[config.mk]
export PLATFORM = asap7
export DESIGN_NAME = div_unit_flat
export DESIGN_NICKNAME = d
export VERILOG_FILES = /design/src/rtl/div_unit_if.sv /design/src/rtl/div_unit.sv /design/src/flat_wrapper.sv
export SDC_FILE = /design/constraint.sdc
export NUM_CORES = 1
export LEC_CHECK = 0
export BUFFER_PORTS_ARGS = -buffer_cell BUFx2_ASAP7_75t_R
export CAP_MARGIN = 0
export CORE_MARGIN = 2
export CORE_UTILIZATION = 40
export CORNER = BC
export CTS_BUF_LIST = BUFx8_ASAP7_75t_R
export DETAILED_ROUTE_END_ITERATION = 8
export PLACE_DENSITY = 0.64
export SKIP_CTS_REPAIR_TIMING = 1
export SLEW_MARGIN = 10
export SYNTH_ARGS = -nofsm -noshare
export SYNTH_HDL_FRONTEND = slang
export SYNTH_SLANG_ARGS = --single-unit
[constraint.sdc]
# times in ps, capacitances in fF
create_clock -name clk -period 740 [get_ports clk]
set_input_delay 148 -clock clk [delete_from_list [all_inputs] [get_ports clk]]
set_output_delay 148 -clock clk [all_outputs]
set_load 1 [all_outputs]
[src/rtl/div_unit_if.sv]
// Issue/writeback bundle between the execute stage and div_unit.
interface div_unit_if #(
    parameter int XLEN = 32
);
    // An op is accepted on a rising clk edge with start=1, busy=0 and flush=0.
    // result/rd are meaningful only while done=1; flush kills whatever is in flight.
    logic            start;
    logic [1:0]      op;
    logic [XLEN-1:0] rs1_val;
    logic [XLEN-1:0] rs2_val;
    logic [4:0]      rd_in;
    logic            flush;
    logic            busy;
    logic            done;
    logic [4:0]      rd;
    logic [XLEN-1:0] result;
    logic            reg_write;

    modport master (
        output start, op, rs1_val, rs2_val, rd_in, flush,
        input  busy, done, rd, result, reg_write
    );

    modport slave (
        input  start, op, rs1_val, rs2_val, rd_in, flush,
        output busy, done, rd, result, reg_write
    );
endinterface

[src/rtl/div_unit.sv]
// RV32M DIV/DIVU/REM/REMU unit: radix-2 restoring divider, one quotient bit per cycle.
// Optional macro DIV_FAST_SPECIAL_EN short-cuts divide-by-zero and signed overflow.
module div_unit #(
    parameter int XLEN = 32
) (
    input  logic       clk,
    input  logic       rst_n,
    div_unit_if.slave  bus,
    output logic [1:0] dbg_state_o
);
    typedef enum logic [1:0] {
        S_IDLE = 2'd0,
        S_CALC = 2'd1,
        S_FIX  = 2'd2,
        S_DONE = 2'd3
    } state_t;

    localparam logic [5:0]      ITERS   = 6'd32;
    localparam logic [XLEN-1:0] MIN_NEG = {1'b1, {(XLEN-1){1'b0}}};

    state_t          state_q, state_d;
    logic [5:0]      cnt_q, cnt_d;
    logic [1:0]      op_q, op_d;
    logic [4:0]      rd_lat_q, rd_lat_d, rd_q, rd_d;
    logic [XLEN-1:0] quo_q, quo_d, rem_q, rem_d, dvs_q, dvs_d, result_q, result_d;
    logic            neg_quo_q, neg_quo_d, neg_rem_q, neg_rem_d;
    logic            div0_q, div0_d, ovf_q, ovf_d;

    logic            accept, signed_op, in_div0, in_ovf, special;
    logic [XLEN-1:0] abs1, abs2, quo_fix, rem_fix;
    logic [XLEN:0]   shifted, trial;

    assign accept    = bus.start && !bus.flush && (state_q == S_IDLE || state_q == S_DONE);
    assign signed_op = !bus.op[0];
    assign abs1      = (signed_op && bus.rs1_val[XLEN-1]) ? -bus.rs1_val : bus.rs1_val;
    assign abs2      = (signed_op && bus.rs2_val[XLEN-1]) ? -bus.rs2_val : bus.rs2_val;
    assign in_div0   = (bus.rs2_val == '0);
    assign in_ovf    = signed_op && (bus.rs1_val == MIN_NEG) && (bus.rs2_val == '1);

`ifdef DIV_FAST_SPECIAL_EN
    // Special cases enter CALC with a zero count: one pass-through cycle, then FIX.
    assign special = in_div0 || in_ovf;
`else
    assign special = 1'b0;
`endif

    assign shifted = {rem_q, quo_q[XLEN-1]};
    assign trial   = shifted - {1'b0, dvs_q};

    // Divide-by-zero remainder falls out naturally: rem holds |rs1| and gets rs1's sign back.
    assign quo_fix = ovf_q     ? MIN_NEG :
                     div0_q    ? '1      :
                     neg_quo_q ? -quo_q  : quo_q;
    assign rem_fix = ovf_q     ? '0      :
                     neg_rem_q ? -rem_q  : rem_q;

    always_comb begin
        state_d   = state_q;
        cnt_d     = cnt_q;
        op_d      = op_q;
        rd_lat_d  = rd_lat_q;
        rd_d      = rd_q;
        quo_d     = quo_q;
        rem_d     = rem_q;
        dvs_d     = dvs_q;
        result_d  = result_q;
        neg_quo_d = neg_quo_q;
        neg_rem_d = neg_rem_q;
        div0_d    = div0_q;
        ovf_d     = ovf_q;

        case (state_q)
            S_IDLE, S_DONE: begin
                if (accept) begin
                    state_d   = S_CALC;
                    cnt_d     = special ? 6'd0 : ITERS;
                    op_d      = bus.op;
                    rd_lat_d  = bus.rd_in;
                    quo_d     = abs1;
                    rem_d     = special ? abs1 : '0;
                    dvs_d     = abs2;
                    neg_quo_d = signed_op && (bus.rs1_val[XLEN-1] ^ bus.rs2_val[XLEN-1]);
                    neg_rem_d = signed_op && bus.rs1_val[XLEN-1];
                    div0_d    = in_div0;
                    ovf_d     = in_ovf;
                end else begin
                    state_d = S_IDLE;
                end
            end
            S_CALC: begin
                if (cnt_q == 6'd0) begin
                    state_d = S_FIX;
                end else begin
                    cnt_d = cnt_q - 6'd1;
                    if (!trial[XLEN]) begin
                        rem_d = trial[XLEN-1:0];
                        quo_d = {quo_q[XLEN-2:0], 1'b1};
                    end else begin
                        rem_d = shifted[XLEN-1:0];
                        quo_d = {quo_q[XLEN-2:0], 1'b0};
                    end
                end
            end
            S_FIX: begin
                state_d  = S_DONE;
                result_d = op_q[1] ? rem_fix : quo_fix;
                rd_d     = rd_lat_q;
            end
            default: state_d = S_IDLE;
        endcase

        // Flush wins over everything, including a same-cycle start or a pending writeback.
        if (bus.flush) begin
            state_d  = S_IDLE;
            result_d = result_q;
            rd_d     = rd_q;
        end
    end

    always_ff @(posedge clk or negedge rst_n) begin
        if (!rst_n) begin
            state_q   <= S_IDLE;
            cnt_q     <= '0;
            op_q      <= '0;
            rd_lat_q  <= '0;
            rd_q      <= '0;
            quo_q     <= '0;
            rem_q     <= '0;
            dvs_q     <= '0;
            result_q  <= '0;
            neg_quo_q <= 1'b0;
            neg_rem_q <= 1'b0;
            div0_q    <= 1'b0;
            ovf_q     <= 1'b0;
        end else begin
            state_q   <= state_d;
            cnt_q     <= cnt_d;
            op_q      <= op_d;
            rd_lat_q  <= rd_lat_d;
            rd_q      <= rd_d;
            quo_q     <= quo_d;
            rem_q     <= rem_d;
            dvs_q     <= dvs_d;
            result_q  <= result_d;
            neg_quo_q <= neg_quo_d;
            neg_rem_q <= neg_rem_d;
            div0_q    <= div0_d;
            ovf_q     <= ovf_d;
        end
    end

    assign bus.busy      = (state_q == S_CALC) || (state_q == S_FIX);
    assign bus.done      = (state_q == S_DONE);
    assign bus.rd        = rd_q;
    assign bus.result    = result_q;
    assign bus.reg_write = bus.done && (rd_q != 5'd0);
    assign dbg_state_o   = state_q;
endmodule

[src/flat_wrapper.sv]
// flat-port wrapper written by rule: the top's interface ports become plain ports
module div_unit_flat 
#(
    parameter int XLEN = 32
)
  (clk, rst_n, dbg_state_o, bus_start, bus_op, bus_rs1_val, bus_rs2_val, bus_rd_in, bus_flush, bus_busy, bus_done, bus_rd, bus_result, bus_reg_write);
  div_unit_if #(.XLEN(XLEN)) bus_i ();
  input  logic clk;
  input  logic rst_n;
  output logic [1:0] dbg_state_o;
  input wire logic [$bits(bus_i.start)-1:0] bus_start;
  input wire logic [$bits(bus_i.op)-1:0] bus_op;
  input wire logic [$bits(bus_i.rs1_val)-1:0] bus_rs1_val;
  input wire logic [$bits(bus_i.rs2_val)-1:0] bus_rs2_val;
  input wire logic [$bits(bus_i.rd_in)-1:0] bus_rd_in;
  input wire logic [$bits(bus_i.flush)-1:0] bus_flush;
  output wire logic [$bits(bus_i.busy)-1:0] bus_busy;
  output wire logic [$bits(bus_i.done)-1:0] bus_done;
  output wire logic [$bits(bus_i.rd)-1:0] bus_rd;
  output wire logic [$bits(bus_i.result)-1:0] bus_result;
  output wire logic [$bits(bus_i.reg_write)-1:0] bus_reg_write;
  assign bus_i.start = bus_start;
  assign bus_i.op = bus_op;
  assign bus_i.rs1_val = bus_rs1_val;
  assign bus_i.rs2_val = bus_rs2_val;
  assign bus_i.rd_in = bus_rd_in;
  assign bus_i.flush = bus_flush;
  assign bus_busy = bus_i.busy;
  assign bus_done = bus_i.done;
  assign bus_rd = bus_i.rd;
  assign bus_result = bus_i.result;
  assign bus_reg_write = bus_i.reg_write;
  div_unit #(.XLEN(XLEN)) u_core (.clk(clk), .rst_n(rst_n), .bus(bus_i), .dbg_state_o(dbg_state_o));
endmodule
# Yosys cells after proc, flatten, opt, wreduce, memory -nomap -nowiden

Index checks and enable logic that the tools add are counted.

Register bits after elaboration: 152
Logic and storage cells: 73
Input bits: 75

$add $sub $neg: 6
Reduce and logical (&&, ||, !) cells: 21
Eq/ne operators: 8
Mux-type cells: 23
Bitwise gates (word level): 2

Operators with widths:

| operator               | count |
|---|---|
| $mux W32               | 13 |
| $neg A32 Y32           | 4 |
| $pmux W32 S2           | 2 |
| $eq A32 B32 Y1 const B | 2 |
| $sub A33 B32 Y33       | 1 |
| $logic_not A32 Y1      | 1 |
| $mux W6                | 2 |
| $pmux W6 S2            | 1 |
| $logic_and A1 B1 Y1    | 8 |
| $logic_not A6 Y1       | 1 |
| $pmux W2 S3            | 1 |
| $sub A6 B1 Y6 const B  | 1 |
| $reduce_bool A5 Y1     | 1 |
| $eq A2 B2 Y1 const B   | 2 |
| $mux W2                | 2 |
| $reduce_and A2 Y1      | 2 |
| $ne A3 B2 Y1 const B   | 1 |
| $reduce_and A3 Y1      | 1 |
| $eq A2 B1 Y1 const B   | 1 |
| $logic_not A1 Y1       | 2 |
| $logic_not A2 Y1       | 1 |
| $logic_or A1 B1 Y1     | 2 |
| $mux W1                | 2 |
| $ne A2 B1 Y1 const B   | 1 |
| 5 further kinds        | 5 |

# Longest topological paths before layout

Gate-level depths: netlist of the first run.

Depth in word-level cells: 6
Gate-level depth with buffers: 13
Mapped depth without buffers: 12

# Least setup slack after synthesis of the first run

Ideal clock, no wire load.

Kind: input -> register
Start point: input port bus_rs1_val[4]
End point: register u_core.quo_q[26]
Slack: 297.0 ps
Required time: 725.3 ps
Arrival: 428.3 ps
Cell stages on the path: 10
Library setup time: 14.7 ps
Cells stage by stage: OR5x1 OR5x1 BUFx3 OR4x1 OR5x1 OR4x1 OA21x2 XOR2x2 OA211x2 AO21x2

Longest elaborated chain between the ends: 4

RTL lines:

| element              | RTL line           | RTL |
|---|---|---|
| start, declared      | flat_wrapper.sv:13 | `input wire logic [$bits(bus_i.rs1_val)-1:0] bus_rs1_val;` |
| $neg A32 Y32         | div_unit.sv:35     | `assign abs1 = (signed_op && bus.rs1_val[XLEN-1]) ? -bus.rs1_val : bus.rs1_val;` |
| $mux W32             | div_unit.sv:35     |  |
| $mux W32             | div_unit.sv:74     | `if (accept) begin` |
| $pmux W32 S2         | div_unit.sv:72     | `case (state_q)` |
| end signal, assigned | div_unit.sv:141    | `quo_q <= quo_d;` |
| end, declared        | div_unit.sv:25     | `logic [XLEN-1:0] quo_q, quo_d, rem_q, rem_d, dvs_q, dvs_d, result_q, result_d;` |

No other way between the ends. The select of a mux whose other input is x is not followed.
A chain may end at the register's enable or synchronous reset.

# Worst setup path after layout of the first run

Start point: register u_core.state_q[0] (netlist: u_core.dbg_state_o[0])
End point: register u_core.quo_q[13]

Longest elaborated chain between the ends: 5
Elaborated cells on any way between the ends: 11
Classes of those cells: 4 x eq/ne; 1 x mux; 6 x reduce/logical

RTL lines:

| element                                                 | RTL line                       | RTL |
|---|---|---|
| start, declared                                         | div_unit.sv:21                 | `state_t state_q, state_d;` |
| start signal, assigned                                  | div_unit.sv:136                | `state_q <= state_d;` |
| $eq A2 B2 Y1 / $logic_not A2 Y1 (equally long branches) | div_unit.sv:33, div_unit.sv:72 |  |
| $logic_or A1 B1 Y1                                      | div_unit.sv:33                 | `assign accept = bus.start && !bus.flush && (state_q == S_IDLE \|\| state_q == S_DONE);` |
| $logic_and A1 B1 Y1                                     | div_unit.sv:33                 |  |
| $ne A2 B1 Y1 (no line)                                  | --                             |  |
| $reduce_and A3 Y1 (no line)                             | --                             |  |

Parallel ways exist; a longest one is shown, timed or not.

==> results.json, run 1 <==
{
  "n_fill_cell": 2439,
  "clock_h_tree_levels": 4,
  "synth.cell_area_um2": 190,
  "setup-tns-final_ps": 0,
  "ctsRootBufferMaster": "BUFx8_ASAP7_75t_R",
  "holdPathEnd": "u_core.bus.result[27]$_DFFE_PN0P_",
  "clk_pin_slew_worst_paths_ps": 14,
  "holdCritPathClass": "register to register",
  "route.antenna.remaining_nets": 0,
  "timing.max_cap.violations": 0,
  "die_y_um": 25.8,
  "report.final.setup_viol": 0,
  "number_of_slew_limit_violations_in_the_final_report": 0,
  "first_pass_grt_wire_length_mm": 7.35,
  "comb_power_share_pct": 61.1,
  "worstReg2RegStart": "u_core.dbg_state_o[0]$_DFFE_PN0P_",
  "ff2ff_path_depth": 8,
  "post_synthesis_register_bit_count": 151,
  "layout_common_cells": "DFFASRHQNx1_ASAP7_75t_R, TIEHIx1_ASAP7_75t_R, INVx1_ASAP7_75t_R",
  "coreArea_um2": 469,
  "status": "finished, final reports clean",
  "net-switching-power_mw": 1.04,
  "seqCellArea_um2": 57.2,
  "timing.setup.critical_path_class": "register to register",
  "final_core_util_pct": 44.2,
  "layout-area-overhead-vs-synth_pct": 9.34,
  "io_buffers": 116,
  "max_freq_mhz": 2250,
  "hold_start": "u_core.bus.result[27]$_DFFE_PN0P_",
  "detailroute.via_count": 14815,
  "initial_utilization_pct": 40.4,
  "post_synth_inst_count": 1451,
  "fin_skew_ps": 4.52,
  "timing.critical_path.required_ps": 775,
  "max-vdd-ir-drop_mv": 3.76,
  "worst_skew_pair.late_latency_ps": 51,
  "cellLeakagePower_nw": 122,
  "cts_made_buffers": 17,
  "cp_slowest_stage_delay_ps": 110,
  "timing.rr.end": "u_core.quo_q[13]$_DFFE_PN0P_",
  "track_usage_pct": 8.64,
  "dp_hpwl_mm": 3.78,
  "cp_data_arrival_time_ps": 479,
  "cp_common_cell": "AO21x1_ASAP7_75t_R",
  "grt_overflow_total": 0,
  "asyncSetResetFlopFracSynth_pct": 100,
  "worstPathCellList": "INVx1, NAND2x1, AND4x2, NOR2x1, BUFx6f, AO21x1, AO21x1, OAI21x1",
  "worst_pin_slew_ps": 254,
  "die-area_um2": 664,
  "power.density_cell_area_nw_per_um2": 11900,
  "routed_wl_mm": 4.93,
  "maxSlewHeadroom_pct": 20.7,
  "report.final.hold_viol_count": 0,
  "m4_wirelength_um": 494,
  "post_route_cells_drive_above_1_share_pct": 36.9,
  "tritoncts_num_sinks": 151,
  "swShare_pct": 42.1,
  "dominantRegCellSynth": "DFFASRHQNx1_ASAP7_75t_R",
  "detail_route.iter0.violations": 495,
  "route.detailed.wl_per_inst_um": 2.71,
  "critPathBufInv": 2,
  "seq_power_share_pct": 28.8,
  "clock_period_minus_worst_slack_ps": 444,
  "synth.yosys.warnings": 1,
  "pin_count_of_the_biggest_net_entering_global_routing": 97,
  "layout.nets": 1720,
  "slowest_stage": "AND4x2_ASAP7_75t_R",
  "floorplan.io_pins": 117,
  "tritoncts": "built",
  "timing.critical_path.from_type": "register",
  "holdPathStages": 1,
  "detailroute.wirelength.m3_mm": 2.36,
  "grt_pass1_vias": 12729,
  "drt-pass1-iter-count": 4,
  "cts_max_path_buffers": 2,
  "endpoint_kind": "register",
  "die-width_um": 25.8,
  "yosys.cell_types.count": 38,
  "synth_area_per_cell_um2": 0.131,
  "num_rows": 80,
  "drt-m2-wl_mm": 1.94,
  "critPathTopFamily": "simple AND/OR/NAND/NOR gates",
  "fin_crit_sh_pct": 60.0,
  "num_antenna_cells": 0,
  "drc": 0,
  "regToRegSetupSlack_ps": 296,
  "yosysSeqAreaShare_pct": 30.2,
  "grt_setup_unrepaired": "false",
  "p_int_mw": 1.43,
  "detail_route.vias_per_cell": 8.15,
  "final.hold.worst_slack_ps": 38.5,
  "cp_max_fanout": 63,
  "share_clk_of_total_power_pct": 10.1,
  "multi_input_comb_area_um2": 119,
  "gp_congestion": 0.606
}
synth_stat cells (all sizes together), types with 9 or more instances:
cell type,number,area [um2]
AO21,124,10.9
DFFASRHQN,151,57.2
AOI21,43,5.02
OA21,86,8.78
AO32,34,3.97
NOR2,30,2.62
AOI211,9,1.57
OR4,17,1.74
BUF,97,7.09
AND2,82,7.17
OA211,64,7.46
AO22,12,1.57
AO221,21,3.06
INV,141,6.17
XNOR2,132,21.2
OR3,78,6.82
AND5,12,1.40
AND3,69,6.04
NAND2,69,6.04
XOR2,34,5.45
OAI21,42,4.90
AND4,25,2.55
OR2,31,2.71
sequential cells by signal, indices dropped and copies added, names as in the netlist, 2 cells and up:
signal,count
u_core.dbg_state_o,2
u_core.dvs_q,32
u_core.rem_q,32
u_core.bus.rd,5
u_core.cnt_q,6
u_core.bus.result,32
u_core.quo_q,32
u_core.rd_lat_q,5
how the worst max path moves through the flow:
| stage | from | endpoint | slack [ps] | depth (start not counted) |
|---|---|---|---|---|
| after detailed placement | bus_rs1_val[3] | u_core.quo_q[26]$_DFFE_PN0P_ | 261 | 10 |
| after floorplan | bus_rs1_val[4] | u_core.quo_q[26]$_DFFE_PN0P_ | 297 | 10 |
| after CTS | u_core.dbg_state_o[0]$_DFFE_PN0P_ | u_core.quo_q[13]$_DFFE_PN0P_ | 305 | 8 |
| after global routing | u_core.dbg_state_o[0]$_DFFE_PN0P_ | u_core.quo_q[13]$_DFFE_PN0P_ | 290 | 8 |
| final | u_core.dbg_state_o[0]$_DFFE_PN0P_ | u_core.quo_q[13]$_DFFE_PN0P_ | 296 | 8 |
| after global placement | bus_rs1_val[3] | u_core.quo_q[27]$_DFFE_PN0P_ | 265 | 10 |
worst reg2reg max path: stages (launching register included):
cell,delay [ps]
DFFASRHQNx1_ASAP7_75t_R,84
INVx1_ASAP7_75t_R,32
NAND2x1_ASAP7_75t_R,54
AND4x2_ASAP7_75t_R,111
NOR2x1_ASAP7_75t_R,47
BUFx6f_ASAP7_75t_R,38
AO21x1_ASAP7_75t_R,36
AO21x1_ASAP7_75t_R,18
OAI21x1_ASAP7_75t_R,6
power by group through the flow:
| stage | sequential, mW | clock, mW | combinational [mW] |
|---|---|---|---|
| 2_1_floorplan | 0.602 | 0 | 1.40 |
| 3_3_place_gp | 0.714 | 0 | 1.49 |
| 3_5_place_dp | 0.716 | 0 | 1.50 |
| 4_1_cts | 0.709 | 0.250 | 1.50 |
| 5_1_grt | 0.723 | 0.260 | 1.57 |
| 6_report | 0.710 | 0.249 | 1.51 |
cell families after synthesis:
family	count (synthesis)	synth area share (%)
xor gates and xnor gates	166	14.0
adders and majority gates	9	0.662
buffers and inverters	238	6.99
AOI/OAI and AO/OA	464	27.9
DFF	151	30.2
other	1	0.0231
and+or+nand+nor	422	20.1
cell type report:
type	instances	share of cell area (%)
Timing Repair Buffer	121	4.47
Sequential cell	151	27.6
Clock inverter	13	0.464
Multi-Input combinational cell	1061	57.4
Tie cell	151	3.19
Tap cell	160	2.25
Inverter	141	2.98
Clock buffer	19	1.60
layer usage:
layer / track usage, % / vias up / part of all wire, %
M7: 0 / - / 0
M4: 2.20 / 96 / 10
M3: 16.7 / 990 / 48
M5: 2.17 / 0 / 2.8
M6: 0 / 0 / 0
M1: - / 5349 / -
M2: 21.1 / 8380 / 39
metrics by stage:
stage | std cells | power, mW | area [um2] | worst slack [ps]
after CTS | 1816 | 2.46 | 207 | 305
final | 1817 | 2.47 | 207 | 296
after global placement | 1784 | 2.21 | 203 | 265
after floorplan | 1601 | 2.00 | 196 | 297
after detailed placement | 1784 | 2.21 | 203 | 261
after global routing | 1817 | 2.55 | 207 | 290
No activity file was read; power rests on OpenSTA's default activity.
==> run 2, diff against run 1 <==
clock period = 432 ps   (was 740 ps; I/O delays follow)
==> run 2 against run 1 <==
Against the previous run: critical path depth is 5 higher; worst setup slack got worse by 230 ps; global-route usage rose by 0.11 points; combinational power grew 75%; core utilization rose by 0.26 points; clock power rose by 70%; sequential power grew 66%; via count is 0.38% lower.
==> results.json, run 2 (synthesized netlist as in run 1, its figures left out) <==
{
  "holdCritPathClass": "register to register",
  "drt-pass1-iter-count": 4,
  "tritoncts": "built",
  "cts_made_buffers": 17,
  "critPathBufInv": 3,
  "max-vdd-ir-drop_mv": 6.00,
  "die-area_um2": 664,
  "layout_common_cells": "DFFASRHQNx1_ASAP7_75t_R, TIEHIx1_ASAP7_75t_R, INVx1_ASAP7_75t_R",
  "coreArea_um2": 469,
  "dp_hpwl_mm": 3.89,
  "timing.critical_path.required_ps": 479,
  "power.density_cell_area_nw_per_um2": 20400,
  "dp.cells": 1802,
  "worst_skew_pair.late_latency_ps": 54,
  "layout.nets": 1737,
  "pin_count_of_the_biggest_net_entering_global_routing": 68,
  "report.final.setup_viol": 0,
  "die-width_um": 25.8,
  "fin_skew_ps": 6.55,
  "report.final.hold_viol_count": 0,
  "maxSlewHeadroom_pct": 21.4,
  "timing.setup.critical_path_class": "register to register",
  "endpoint_kind": "register",
  "worst_pin_slew_ps": 252,
  "cts_max_path_buffers": 2,
  "cp_max_fanout": 21,
  "initial_utilization_pct": 40.4,
  "clk_pin_slew_worst_paths_ps": 16,
  "worstPathCellList": "INVx1, NAND2x1, FAx1, INVx1, MAJx2, MAJx2, AO21x1, AOI211x1, OA211x2, XNOR2x2, BUFx3, OR3x1, AO32x1",
  "grt_overflow_total": 0,
  "critPathTopFamily": "compound AO/OA/AOI/OAI gates",
  "cellLeakagePower_nw": 124,
  "gp_congestion": 0.599,
  "tritoncts_num_sinks": 151,
  "status": "finished, final reports clean",
  "first_pass_grt_wire_length_mm": 7.43,
  "grt_setup_unrepaired": "false",
  "post_route_cells_drive_above_1_share_pct": 37.5,
  "routed_wl_mm": 4.97,
  "clock_period_minus_worst_slack_ps": 367,
  "drc": 0,
  "number_of_slew_limit_violations_in_the_final_report": 0,
  "timing.critical_path.from_type": "register",
  "num_antenna_cells": 0,
  "timing.max_cap.violations": 0,
  "detail_route.iter0.violations": 351,
  "route.antenna.remaining_nets": 0,
  "layout-area-overhead-vs-synth_pct": 9.98,
  "io_buffers": 116,
  "floorplan.io_pins": 117,
  "max_freq_mhz": 2730,
  "slowest_stage": "DFFASRHQNx1_ASAP7_75t_R",
  "fin_crit_sh_pct": 84.9,
  "route.detailed.wl_per_inst_um": 2.71,
  "detail_route.vias_per_cell": 8.05,
  "detailroute.via_count": 14758,
  "track_usage_pct": 8.74,
  "cp_slowest_stage_delay_ps": 43,
  "clock_h_tree_levels": 4,
  "grt_pass1_vias": 12808,
  "cp_data_arrival_time_ps": 414,
  "num_rows": 80,
  "setup-tns-final_ps": 0,
  "die_y_um": 25.8,
  "ctsRootBufferMaster": "BUFx8_ASAP7_75t_R",
  "instances_no_fill": 1834
}
==> run 2: cell type report <==
cell class	instances	area (um2)
fillers	2444	260
repair buffers	138	10.6
flip-flops and latches	151	57.2
inverters	141	6.17
multi-input cells	1061	119
well taps	160	4.67
clock buffers	18	3.15
tie cells	151	6.60
clock inverters	14	1.04
==> run 2: metrics by stage <==
stage / cell area (um2) / worst slack (ps) / utilization [%] / hold WS [ps] / total power, mW
after CTS: 208 / 67.8 / 44.4 / 38.5 / 4.24
after global placement: 204 / 36.1 / 43.6 / 38.3 / 3.80
after global routing: 208 / 58.6 / 44.4 / 39.2 / 4.39
after detailed placement: 204 / 32.9 / 43.6 / 38.3 / 3.82
final: 208 / 65.3 / 44.4 / 38.5 / 4.24
after floorplan: 196 / 50.6 / - / 36.9 / 3.42
==> run 2: final timing paths <==
check | startpoint | slack [ps] | depth (start not counted) | endpoint
min | u_core.bus.result[27]$_DFFE_PN0P_ | 39 | 1 | u_core.bus.result[27]$_DFFE_PN0P_
max in group asynchronous | rst_n | 258 | 2 | u_core.rem_q[27]$_DFFE_PN0P_
min in group asynchronous | rst_n | 41 | 1 | u_core.bus.result[15]$_DFFE_PN0P_
max reg2reg | u_core.dvs_q[0]$_DFFE_PN0P_ | 65 | 13 | u_core.rem_q[9]$_DFFE_PN0P_
max | u_core.dvs_q[0]$_DFFE_PN0P_ | 65 | 13 | u_core.rem_q[9]$_DFFE_PN0P_
min reg2reg | u_core.bus.result[27]$_DFFE_PN0P_ | 39 | 1 | u_core.bus.result[27]$_DFFE_PN0P_
==> run 2: metal layers <==
metal  vias to the layer above  wire length, um  global-route usage (%)
M2                        8321             1940                    21.1
M1                        5383                -                       -
M4                         115              499                    2.42
M3                         937             2390                    17.1
M5                           2              143                    1.99
M6                           0                0                       0
M7                           -                0                       0
==> run 2: where the power goes <==
group | internal, mW | total [mW] | switching (mW)
combinational | 1.42 | 2.64 | 1.22
clock | 0.204 | 0.424 | 0.220
sequential | 0.827 | 1.18 | 0.351
